File: src/rtl/riscv_test_monitor.sv
// Test-harness monitor for a RISC-V core: runs until the core parks on a
// "jal x0,0" self-loop, then compares selected registers against expected values.
module riscv_test_monitor #(
  parameter int XLEN           = 32,
  parameter int NUM_CHECKS     = 4,
  parameter int TIMEOUT_CYCLES = 1000,
  parameter int HALT_REPEAT    = 3
) (
  input  logic                       clk,
  input  logic                       rst_n,
  input  logic                       start,
  input  logic                       retire,
  input  logic [XLEN-1:0]            pc,
  input  logic [31:0]                instr,
  input  logic [NUM_CHECKS*5-1:0]    exp_addr,
  input  logic [NUM_CHECKS*XLEN-1:0] exp_data,
  output logic [4:0]                 rf_addr,
  input  logic [XLEN-1:0]            rf_data,
  output logic                       done,
  output logic                       pass,
  output logic                       fail,
  output logic                       timeout,
  output logic [$clog2(NUM_CHECKS):0] fail_idx,
  output logic [XLEN-1:0]            got_data,
  output logic [31:0]                cycle_cnt,
  output logic [31:0]                retire_cnt
);

  localparam int IW    = $clog2(NUM_CHECKS) + 1;
  localparam int DEPTH = 1 << IW;
  localparam int HW    = $clog2(HALT_REPEAT + 1);

  localparam logic [31:0]   JAL_SELF    = 32'h0000_006F;
  localparam logic [31:0]   TIMEOUT_LIM = 32'(TIMEOUT_CYCLES);
  localparam logic [HW-1:0] HALT_LIM    = HW'(HALT_REPEAT);
  localparam logic [IW-1:0] LAST_IDX    = IW'(NUM_CHECKS - 1);

  typedef enum logic [1:0] {S_IDLE, S_RUN, S_CHECK, S_DONE} state_t;

  state_t          state;
  logic [HW-1:0]   halt_cnt;
  logic [HW-1:0]   halt_nxt;
  logic [XLEN-1:0] last_pc;
  logic [IW-1:0]   check_idx;
  logic [31:0]     cycle_inc;
  logic [31:0]     retire_inc;
  logic            halt_hit;

  // Expected pairs padded to a power of two so check_idx indexes them directly.
  logic [4:0]      addr_tab [DEPTH];
  logic [XLEN-1:0] data_tab [DEPTH];

  for (genvar g = 0; g < DEPTH; g++) begin : g_tab
    if (g < NUM_CHECKS) begin : g_used
      assign addr_tab[g] = exp_addr[5*g +: 5];
      assign data_tab[g] = exp_data[XLEN*g +: XLEN];
    end else begin : g_pad
      assign addr_tab[g] = '0;
      assign data_tab[g] = '0;
    end
  end

  assign rf_addr = (state == S_CHECK) ? addr_tab[check_idx] : 5'd0;

  // A self-loop only counts when it repeats the previous self-loop's pc.
  always_comb begin
    halt_nxt = halt_cnt;
    if (retire) begin
      if (instr == JAL_SELF)
        halt_nxt = (halt_cnt != '0 && pc == last_pc) ? halt_cnt + 1'b1 : HW'(1);
      else
        halt_nxt = '0;
    end
  end

  assign halt_hit   = (halt_nxt == HALT_LIM);
  assign cycle_inc  = (cycle_cnt == '1) ? cycle_cnt : cycle_cnt + 32'd1;
  assign retire_inc = (retire && retire_cnt != '1) ? retire_cnt + 32'd1 : retire_cnt;

  always_ff @(posedge clk) begin
    if (!rst_n) begin
      state      <= S_IDLE;
      halt_cnt   <= '0;
      last_pc    <= '0;
      check_idx  <= '0;
      done       <= 1'b0;
      pass       <= 1'b0;
      fail       <= 1'b0;
      timeout    <= 1'b0;
      fail_idx   <= '0;
      got_data   <= '0;
      cycle_cnt  <= '0;
      retire_cnt <= '0;
    end else begin
      case (state)
        S_IDLE, S_DONE: begin
          if (start) begin
            state      <= S_RUN;
            halt_cnt   <= '0;
            last_pc    <= '0;
            check_idx  <= '0;
            done       <= 1'b0;
            pass       <= 1'b0;
            fail       <= 1'b0;
            timeout    <= 1'b0;
            fail_idx   <= '0;
            got_data   <= '0;
            cycle_cnt  <= '0;
            retire_cnt <= '0;
          end
        end
        S_RUN: begin
          cycle_cnt  <= cycle_inc;
          retire_cnt <= retire_inc;
          halt_cnt   <= halt_nxt;
          if (retire && instr == JAL_SELF)
            last_pc <= pc;
          // Halt takes priority over a timeout landing on the same cycle.
          if (halt_hit) begin
            state     <= S_CHECK;
            check_idx <= '0;
          end else if (cycle_inc == TIMEOUT_LIM) begin
            state   <= S_DONE;
            done    <= 1'b1;
            timeout <= 1'b1;
            fail    <= 1'b1;
          end
        end
        S_CHECK: begin
          if (rf_data != data_tab[check_idx]) begin
            state    <= S_DONE;
            done     <= 1'b1;
            fail     <= 1'b1;
            fail_idx <= check_idx;
            got_data <= rf_data;
          end else if (check_idx == LAST_IDX) begin
            state <= S_DONE;
            done  <= 1'b1;
            pass  <= 1'b1;
          end else begin
            check_idx <= check_idx + 1'b1;
          end
        end
        default: state <= S_IDLE;
      endcase
    end
  end

endmodule

File: config.mk
export PLATFORM = ihp-sg13g2
export DESIGN_NAME = riscv_test_monitor
export DESIGN_NICKNAME = d
export VERILOG_FILES = /design/src/rtl/riscv_test_monitor.sv
export SDC_FILE = /design/constraint.sdc
export NUM_CORES = 1
export LEC_CHECK = 0
export ABC_AREA = 1
export BUFFER_PORTS_ARGS = -buffer_cell sg13g2_buf_4
export CELL_PAD_IN_SITES_DETAIL_PLACEMENT = 0
export CELL_PAD_IN_SITES_GLOBAL_PLACEMENT = 1
export CORE_ASPECT_RATIO = 1.1
export CORE_MARGIN = 20
export CORE_UTILIZATION = 43
export DETAILED_ROUTE_END_ITERATION = 6
export GPL_TIMING_DRIVEN = 0
export PLACE_DENSITY = 0.92
export SYNTH_ARGS = -nofsm -noshare
export SYNTH_HDL_FRONTEND = slang
export SYNTH_SLANG_ARGS = --single-unit
File: constraint.sdc
create_clock -name clk -period 6.4 [get_ports clk]
set_input_delay 1.28 -clock clk [delete_from_list [all_inputs] [get_ports clk]]
set_output_delay 1.28 -clock clk [all_outputs]
set_load 0.02 [all_outputs]
File: ihp-sg13g2_excerpts/config.mk
# Some lines of ihp-sg13g2/config.mk
# The design's config.mk overrides what is set with ?=.
export DONT_USE_CELLS += \
sg13g2_lgcp_1 \
sg13g2_sighold \
sg13g2_slgcp_1 \
sg13g2_dfrbp_2
export CORE_MARGIN ?= 17.5
export PLACE_DENSITY ?= 0.65
export MIN_ROUTING_LAYER    ?= Metal2
export MAX_ROUTING_LAYER    ?= Metal5
File: ihp-sg13g2_excerpts/tech.lef
# Some lines of ihp-sg13g2/lef/sg13g2_tech.lef
LAYER Metal1
  TYPE ROUTING ;
  DIRECTION HORIZONTAL ;
  PITCH 0.42 ;
  WIDTH 0.16 ;
END Metal1
LAYER Metal2
  TYPE ROUTING ;
  DIRECTION VERTICAL ;
  PITCH 0.48 ;
  WIDTH 0.20 ;
END Metal2
LAYER Metal3
  TYPE ROUTING ;
  DIRECTION HORIZONTAL ;
  PITCH 0.42 ;
  WIDTH 0.20 ;
END Metal3
LAYER Metal4
  TYPE ROUTING ;
  DIRECTION VERTICAL ;
  PITCH 0.48 ;
  WIDTH 0.20 ;
END Metal4
LAYER Metal5
  TYPE ROUTING ;
  DIRECTION HORIZONTAL ;
  PITCH 0.42 ;
  WIDTH 0.20 ;
END Metal5
# Some lines of ihp-sg13g2/lef/sg13g2_stdcell.lef
SITE CoreSite
  CLASS CORE ;
  SIZE 0.48 BY 3.78 ;
END CoreSite
File: ihp-sg13g2_excerpts/setRC.tcl
# Some lines of ihp-sg13g2/setRC.tcl
# kohm/um and pF/um, for estimates until the routed wires are extracted.
set_layer_rc -layer Metal2 -resistance 2.53519E-03 -capacitance 1.69121E-04
set_layer_rc -layer Metal3 -resistance 1.54329E-03 -capacitance 1.82832E-04
set_layer_rc -layer Metal4 -resistance 6.31424E-04 -capacitance 1.66454E-04
set_layer_rc -layer Metal5 -resistance 6.84051E-04 -capacitance 8.57431E-05
set_wire_rc -signal -resistance 2.07259E-03 -capacitance 1.73072E-04
set_wire_rc -clock -resistance 2.48603E-03 -capacitance 1.44812E-04
File: ihp-sg13g2_excerpts/cells.lib
/* Parts of the Liberty data used for synthesis and timing (excerpt, values as in the source). It
   holds, for a selection of cell families, the type with the most instances after synthesis. Some
   cells of the worst setup path after layout are included. Delay tables are given for some arcs of
   that path, cut to the rows and columns near its slews and loads. Other cells, attributes and
   tables are omitted. */
/* ihp-sg13g2/lib/sg13g2_stdcell_typ_1p20V_25C.lib */
library (sg13g2_stdcell_typ_1p20V_25C) {
  delay_model : table_lookup;
  capacitive_load_unit (1,pf);
  leakage_power_unit : "1pW";
  time_unit : "1ns";
  voltage_unit : "1V";
  input_threshold_pct_fall : 50;
  input_threshold_pct_rise : 50;
  nom_temperature : 25;
  nom_voltage : 1.2;
  output_threshold_pct_fall : 50;
  output_threshold_pct_rise : 50;
  slew_lower_threshold_pct_fall : 20;
  slew_lower_threshold_pct_rise : 20;
  slew_upper_threshold_pct_fall : 80;
  slew_upper_threshold_pct_rise : 80;
  operating_conditions (sg13g2_stdcell_typ_1p20V_25C) {
    process : 1;
    temperature : 25;
    voltage : 1.2;
  }
  lu_table_template (TIMING_DELAY_7x7ds1) {
    variable_1 : input_net_transition;
    variable_2 : total_output_net_capacitance;
  }
  cell (sg13g2_a21oi_1) {
    area : 9.072;
    pin (Y) {
      direction : "output";
      function : "!((A1*A2)+B1)";
      max_capacitance : 0.3;
      timing () {
        related_pin : "A1";
        timing_sense : negative_unate;
        timing_type : combinational;
        cell_rise (TIMING_DELAY_7x7ds1) {
          index_1 ("0.0186, 0.0966");
          index_2 ("0.001, 0.0234");
          values ( \
            "0.0469102, 0.178703", \
            "0.0726478, 0.211162" \
          );
        }
      }
    }
    pin (A1) {
      direction : "input";
      capacitance : 0.00301392;
    }
    pin (A2) {
      direction : "input";
      capacitance : 0.00304949;
    }
    pin (B1) {
      direction : "input";
      capacitance : 0.00287829;
    }
  }
  cell (sg13g2_buf_1) {
    area : 7.2576;
    pin (X) {
      direction : "output";
      function : "A";
      max_capacitance : 0.3;
      timing () {
        related_pin : "A";
        timing_sense : positive_unate;
        timing_type : combinational;
        cell_rise (TIMING_DELAY_7x7ds1) {
          index_1 ("0.0186, 0.0966, 0.174, 0.3294");
          index_2 ("0.001, 0.0234, 0.039, 0.0648");
          values ( \
            "0.0497009, 0.115315, 0.158891, 0.230819", \
            "0.0829743, 0.149228, 0.192875, 0.26469", \
            "0.103788, 0.170779, 0.214343, 0.286279", \
            "0.132908, 0.202704, 0.246186, 0.317797" \
          );
        }
        cell_fall (TIMING_DELAY_7x7ds1) {
          index_1 ("0.0186, 0.0966, 0.174");
          index_2 ("0.0234, 0.039, 0.0648");
          values ( \
            "0.107891, 0.142774, 0.200168", \
            "0.142136, 0.177085, 0.234525", \
            "0.163464, 0.198522, 0.256115" \
          );
        }
      }
    }
    pin (A) {
      direction : "input";
      capacitance : 0.00226339;
    }
  }
  cell (sg13g2_dfrbpq_1) {
    area : 48.9888;
    cell_leakage_power : 510.516;
    pin (Q) {
      direction : "output";
      function : "IQ";
      max_capacitance : 0.3;
      timing () {
        related_pin : "CLK";
        timing_sense : non_unate;
        timing_type : rising_edge;
        cell_fall (TIMING_DELAY_7x7ds1) {
          index_1 ("0.0186, 0.0966");
          index_2 ("0.001, 0.0234");
          values ( \
            "0.154285, 0.209118", \
            "0.191894, 0.246853" \
          );
        }
      }
    }
    pin (CLK) {
      direction : "input";
      capacitance : 0.00276968;
    }
    pin (D) {
      direction : "input";
      capacitance : 0.00141962;
    }
    pin (RESET_B) {
      direction : "input";
      capacitance : 0.00508666;
    }
    ff (IQ,IQN) {
      clear : "RESET_B'";
      clocked_on : "CLK";
      next_state : "D";
    }
  }
  cell (sg13g2_inv_1) {
    area : 5.4432;
    cell_leakage_power : 63.0032;
    pin (Y) {
      direction : "output";
      function : "!(A)";
      max_capacitance : 0.3;
      timing () {
        related_pin : "A";
        timing_sense : negative_unate;
        timing_type : combinational;
        cell_rise (TIMING_DELAY_7x7ds1) {
          index_1 ("0.0966, 0.174");
          index_2 ("0.001, 0.0234, 0.039");
          values ( \
            "0.0398334, 0.127379, 0.172342", \
            "0.0494593, 0.16103, 0.211237" \
          );
        }
      }
    }
    pin (A) {
      direction : "input";
      capacitance : 0.00286745;
    }
  }
  cell (sg13g2_nand2_1) {
    area : 7.2576;
    cell_leakage_power : 81.2456;
    pin (Y) {
      direction : "output";
      function : "!(A*B)";
      max_capacitance : 0.3;
    }
    pin (A) {
      direction : "input";
      capacitance : 0.00288593;
    }
    pin (B) {
      direction : "input";
      capacitance : 0.00297812;
    }
  }
  cell (sg13g2_o21ai_1) {
    area : 9.072;
    pin (Y) {
      direction : "output";
      function : "!((A1+A2)*B1)";
      max_capacitance : 0.3;
      timing () {
        related_pin : "A1";
        timing_sense : negative_unate;
        timing_type : combinational;
        cell_fall (TIMING_DELAY_7x7ds1) {
          index_1 ("0.0966, 0.174, 0.3294");
          index_2 ("0.001, 0.0234");
          values ( \
            "0.0732122, 0.176555", \
            "0.089886, 0.206298", \
            "0.11147, 0.254549" \
          );
        }
      }
    }
    pin (A1) {
      direction : "input";
      capacitance : 0.00337155;
    }
    pin (A2) {
      direction : "input";
      capacitance : 0.0033406;
    }
    pin (B1) {
      direction : "input";
      capacitance : 0.00320963;
    }
  }
}
* The excerpt's cells in the synthesized netlist
Instances and area:
- dfrbpq_1 | number 142, total area 6956.4 um2
- inv_1 | number 142, total area 772.9 um2
- nand2_1 | number 139, total area 1008.8 um2
- a21oi_1 | number 137, total area 1242.9 um2
- o21ai_1 | number 122, total area 1106.8 um2
- buf_1 | number 77, total area 558.8 um2
- types not in the excerpt (22) | number 606, total area 6281.0 um2
- total | number 1365, total area 17927.6 um2

* Worst setup path after layout, arc by arc
Loads are pin plus wire capacitance. Wire resistance can move a delay away from a plain table lookup.
Start of the path: path type reg-to-output, launch clock arrival 0.3641 ns
Arcs:
- dfrbpq_1 | pins CLK -> Q, transitions rise -> fall, input wire delay 0.0000 ns, input transition 0.0227 ns, load capacitance 0.0036 pF, arc delay 0.1626 ns
- buf_1 | pins A -> X, transitions fall -> fall, input wire delay 0.0000 ns, input transition 0.0214 ns, load capacitance 0.0430 pF, arc delay 0.1523 ns
- inv_1 | pins A -> Y, transitions fall -> rise, input wire delay 0.0010 ns, input transition 0.1379 ns, load capacitance 0.0109 pF, arc delay 0.0893 ns
- buf_1 | pins A -> X, transitions rise -> rise, input wire delay 0.0001 ns, input transition 0.0720 ns, load capacitance 0.0115 pF, arc delay 0.1035 ns
- buf_1 | pins A -> X, transitions rise -> rise, input wire delay 0.0001 ns, input transition 0.0562 ns, load capacitance 0.0388 pF, arc delay 0.1742 ns
- buf_1 | pins A -> X, transitions rise -> rise, input wire delay 0.0010 ns, input transition 0.1633 ns, load capacitance 0.0190 pF, arc delay 0.1545 ns
- buf_1 | pins A -> X, transitions rise -> rise, input wire delay 0.0001 ns, input transition 0.0866 ns, load capacitance 0.0494 pF, arc delay 0.2166 ns
- buf_1 | pins A -> X, transitions rise -> rise, input wire delay 0.0018 ns, input transition 0.2061 ns, load capacitance 0.0182 pF, arc delay 0.1616 ns
- buf_1 | pins A -> X, transitions rise -> rise, input wire delay 0.0001 ns, input transition 0.0843 ns, load capacitance 0.0376 pF, arc delay 0.1833 ns
- buf_1 | pins A -> X, transitions rise -> rise, input wire delay 0.0006 ns, input transition 0.1588 ns, load capacitance 0.0132 pF, arc delay 0.1361 ns
- buf_1 | pins A -> X, transitions rise -> rise, input wire delay 0.0001 ns, input transition 0.0648 ns, load capacitance 0.0373 pF, arc delay 0.1742 ns
- o21ai_1 | pins A1 -> Y, transitions rise -> fall, input wire delay 0.0002 ns, input transition 0.1575 ns, load capacitance 0.0050 pF, arc delay 0.1068 ns
- a21oi_1 | pins A1 -> Y, transitions fall -> rise, input wire delay 0.0000 ns, input transition 0.0627 ns, load capacitance 0.0045 pF, arc delay 0.0826 ns
- buf_4 | pins A -> X, transitions rise -> rise, input wire delay 0.0000 ns, input transition 0.0755 ns, load capacitance 0.0266 pF, arc delay 0.1223 ns
End of the path: arrival 2.3897 ns, required time 5.1200 ns, path slack 2.7303 ns

==> results_dict.tcl <==
set metrics [dict create \
    port_buffers 354 \
    metal2_length_mm 26.96 \
    cts_setup_buffers 0 \
    drv_cap 0 \
    syn_area_per_cell_sq_um 13.13 \
    finalSetupViolCount 0 \
    cts_buffers 49 \
    hold_depth 2 \
    dieArea_sq_um 59650 \
    cp-start-kind "flop" \
    violations "fanout limit" \
    rr_worst_depth 23 \
    tightest_slew_ns 0.3027 \
    grt_pass1_wl_mm 80.04 \
    drive_above_1_share_pct 27.31 \
    syn_area_sq_um 17930 \
    fin_tns_setup_ns 0 \
    synth_cells 1365 \
    tap-cell-count 0 \
    cts_tree "done" \
    start_util_pct 44.36 \
    ys_seq_elements 142 \
    yosysSeqAreaShare_pct 38.80 \
    ant_nets 0 \
    dr_wl_metal4_mm 1.936 \
    min_period_ns 3.670 \
    period_share_pct 57.34 \
    p_leak_uw 1.085 \
    critical-path-max-stage-delay_ns 0.22 \
    root_buffer "buf_8" \
    hold_end "timeout" \
    drt_wl_total_mm 54.15 \
    p_per_area_nw_per_um2 123.7 \
    critPathTopFamily "buffers and inverters" \
    core_area_sq_um 40420 \
    avgViaCountPerCell 5.530 \
    wl_metal3_mm 25.25 \
    timing.rr.start "check_idx[0]" \
    layout-area-overhead-vs-synth_pct 46.42 \
    hold_viol_final 0 \
    drt_iter0_drc 567 \
    yosys_warnings 1 \
    post_cts_resized 0 \
    insertion_delay_ns 0.37 \
    clock_path_buffers 3 \
    hpwl_mm 46.15 \
    outcome "finished, violations left" \
    hold_path.class "reg2reg" \
    row_count 55 \
    gp_congestion 0.6052 \
    path_common_cell "buf_1" \
    cts_max_level 5 \
    fin_total_pwr_uw 3247 \
    crit_path_top_delay_cell "buf_1" \
    reg2reg_slack_ns 2.91 \
    fillers 2128 \
    antenna_found_initial 0 \
    path_buf_inv 11 \
    end_kind "primary output" \
    cp_max_fo 8 \
    cp.required_ns 5.12 \
    holdBufCountCts 0 \
    hold_start "timeout" \
    cp.arrival_ns 2.39 \
    wl_per_cell_um 27.04 \
    drc 0 \
    first_pass_iters 4 \
    critical_path_class "reg2out" \
    fp.dieH_um 254.2 \
    vias 11080 \
    grt.total_usage_pct 11.75 \
    first_global_vias 11080 \
    nets 2239 \
    slew_violations 0 \
    ios 356 \
    max_slew_margin_pct 87.93 \
    rsz0062_at_grt "no" \
    gr-total-overflow 0 \
    worstPathCellList "buf_1, inv_1, buf_1, buf_1, buf_1, buf_1, buf_1, buf_1, buf_1, buf_1, o21ai_1, a21oi_1, buf_4" \
    drv_fanout 1 \
    fmax_mhz 272.5 \
    cp.depth 13 \
    antennaDiodeCount 0 \
    synth_cell_type_count 28 \
    grt_max_degree 17 \
    clk_pin_slew_ns 0.02 \
    finClkSkew_ns 0.005987 \
    r2r-end "got_data[26]" \
    cts_sinks 142 \
    peakVddDrop_v 0.002905 \
    die_x_um 234.7 \
]
-- per-stage QoR --
step,util (%),hold slack (ns),setup WS (ns),instances,instance area (sq um)
2_1_floorplan,-,0.2837,3.529,1506,18950
3_3_place_gp,59.60,0.2907,2.791,1860,24090
3_5_place_dp,61.04,0.2932,2.628,1940,24670
4_1_cts,64.95,0.3010,2.752,2003,26250
5_1_grt,64.95,0.3151,2.519,2003,26250
6_report,64.95,0.2962,2.730,2003,26250
-- worst register-to-register path: stages (launching register included) --
cell      delay, ns
dfrbpq_1       0.16
buf_1          0.15
inv_1          0.09
buf_1          0.10
buf_1          0.17
buf_1          0.14
buf_1          0.20
buf_1          0.16
buf_1          0.21
o21ai_1        0.10
o21ai_1        0.11
nand2_1        0.09
xnor2_1        0.10
nor4_1         0.20
nand4_1        0.30
nand2b_1       0.16
nand2_1        0.05
buf_1          0.08
buf_1          0.16
inv_1          0.19
buf_1          0.13
buf_1          0.16
nor2_1         0.10
nor3_1         0.06
-- where the power goes --
part           total, uW  internal, uW  switching [uW]
Clock               1080           747             328
Sequential          1430          1370            59.5
Combinational        742           335             406
-- layout by cell type, fill, tap and decap left out, types with 2 or more instances in the layout --
cell type  instances
buf_4            354
buf_1            157
inv_1            156
dfrbpq_1         142
tiehi            142
nor2_1           139
nand2_1          139
a21oi_1          137
o21ai_1          122
nor3_1            91
nand2_2           64
nor2_2            62
nand3_1           45
xnor2_1           38
buf_8             38
nand2b_1          32
xor2_1            27
nand4_1           26
buf_16            19
nor4_1            17
a221oi_1          12
a22oi_1           12
a21o_1            12
nor3_2             7
nor2b_1            5
buf_2              3
and4_1             2
and2_1             2
-- routing by layer --
metal,GRT usage [%],up-vias,share of wire (%)
Metal5,0,-,0.015
Metal4,0.1381,4,3.6
Metal3,19.26,305,47
Metal2,28.52,5022,50
Metal1,-,5745,-
-- cell usage after synthesis --
master	n	share of area [%]
nor4_1	17	1.0
xor2_1	27	2.2
nor2b_1	5	0.25
tiehi	1	0.040
nand2_2	64	3.9
buf_16	3	0.76
buf_2	3	0.15
nor3_2	7	0.64
nand3_1	45	2.3
buf_8	5	0.66
nand4_1	26	1.6
dfrbpq_1	142	39
xnor2_1	38	3.1
a22oi_1	12	0.73
nor2_1	139	5.6
a221oi_1	12	0.97
nand2b_1	32	1.6
buf_1	77	3.1
nor3_1	91	4.6
nand3b_1	1	0.071
nor2_2	62	3.8
o21ai_1	122	6.2
a21o_1	12	0.85
and2_1	2	0.10
a21oi_1	137	6.9
inv_1	142	4.3
nand2_1	139	5.6
and4_1	2	0.16
-- worst max-delay path by stage --
stage,from,endpoint,slack (ns)
global route,check_idx[0],rf_addr[0],2.52
finish,check_idx[0],rf_addr[3],2.73
detailed placement,exp_data[93],got_data[26],2.63
global placement,exp_data[68],got_data[3],2.79
floorplan,exp_addr[14],rf_addr[4],3.53
CTS,check_idx[0],rf_addr[2],2.75
-- layout make-up --
| cell class | count | area, sq um | area share [%] |
|---|---|---|---|
| inverter | 142 | 772.9 | 2.944 |
| timing repair buffer | 434 | 5719 | 21.79 |
| clock inverter | 14 | 76.20 | 0.2903 |
| multi-input combinational | 992 | 9351 | 35.62 |
| clock buffer | 49 | 1504 | 5.730 |
| sequential | 142 | 6956 | 26.50 |
| buffer | 88 | 840.1 | 3.200 |
| tie | 142 | 1031 | 3.926 |
-- sequential cells by signal, summed over array words and instances, names as in the netlist --
signal and flops:
check_idx 3, done 1, fail 1, timeout 1, cycle_cnt 32, pass 1, state 2, last_pc 32
fail_idx 3, halt_cnt 2, got_data 32, retire_cnt 32
-- kinds of logic (layout without fill, tap and decap cells) --
kind of cell / Yosys count / count (layout) / share of synthesized area [%]
other: 1 / 142 / 0.04048
AO/OA/AOI/OAI: 295 / 295 / 15.65
AND/OR/NAND/NOR: 632 / 632 / 31.24
XOR/XNOR: 65 / 65 / 5.263
buffers and inverters: 230 / 727 / 8.997
flip-flops: 142 / 142 / 38.80
Note: power is estimated with default switching activity, not from simulation.
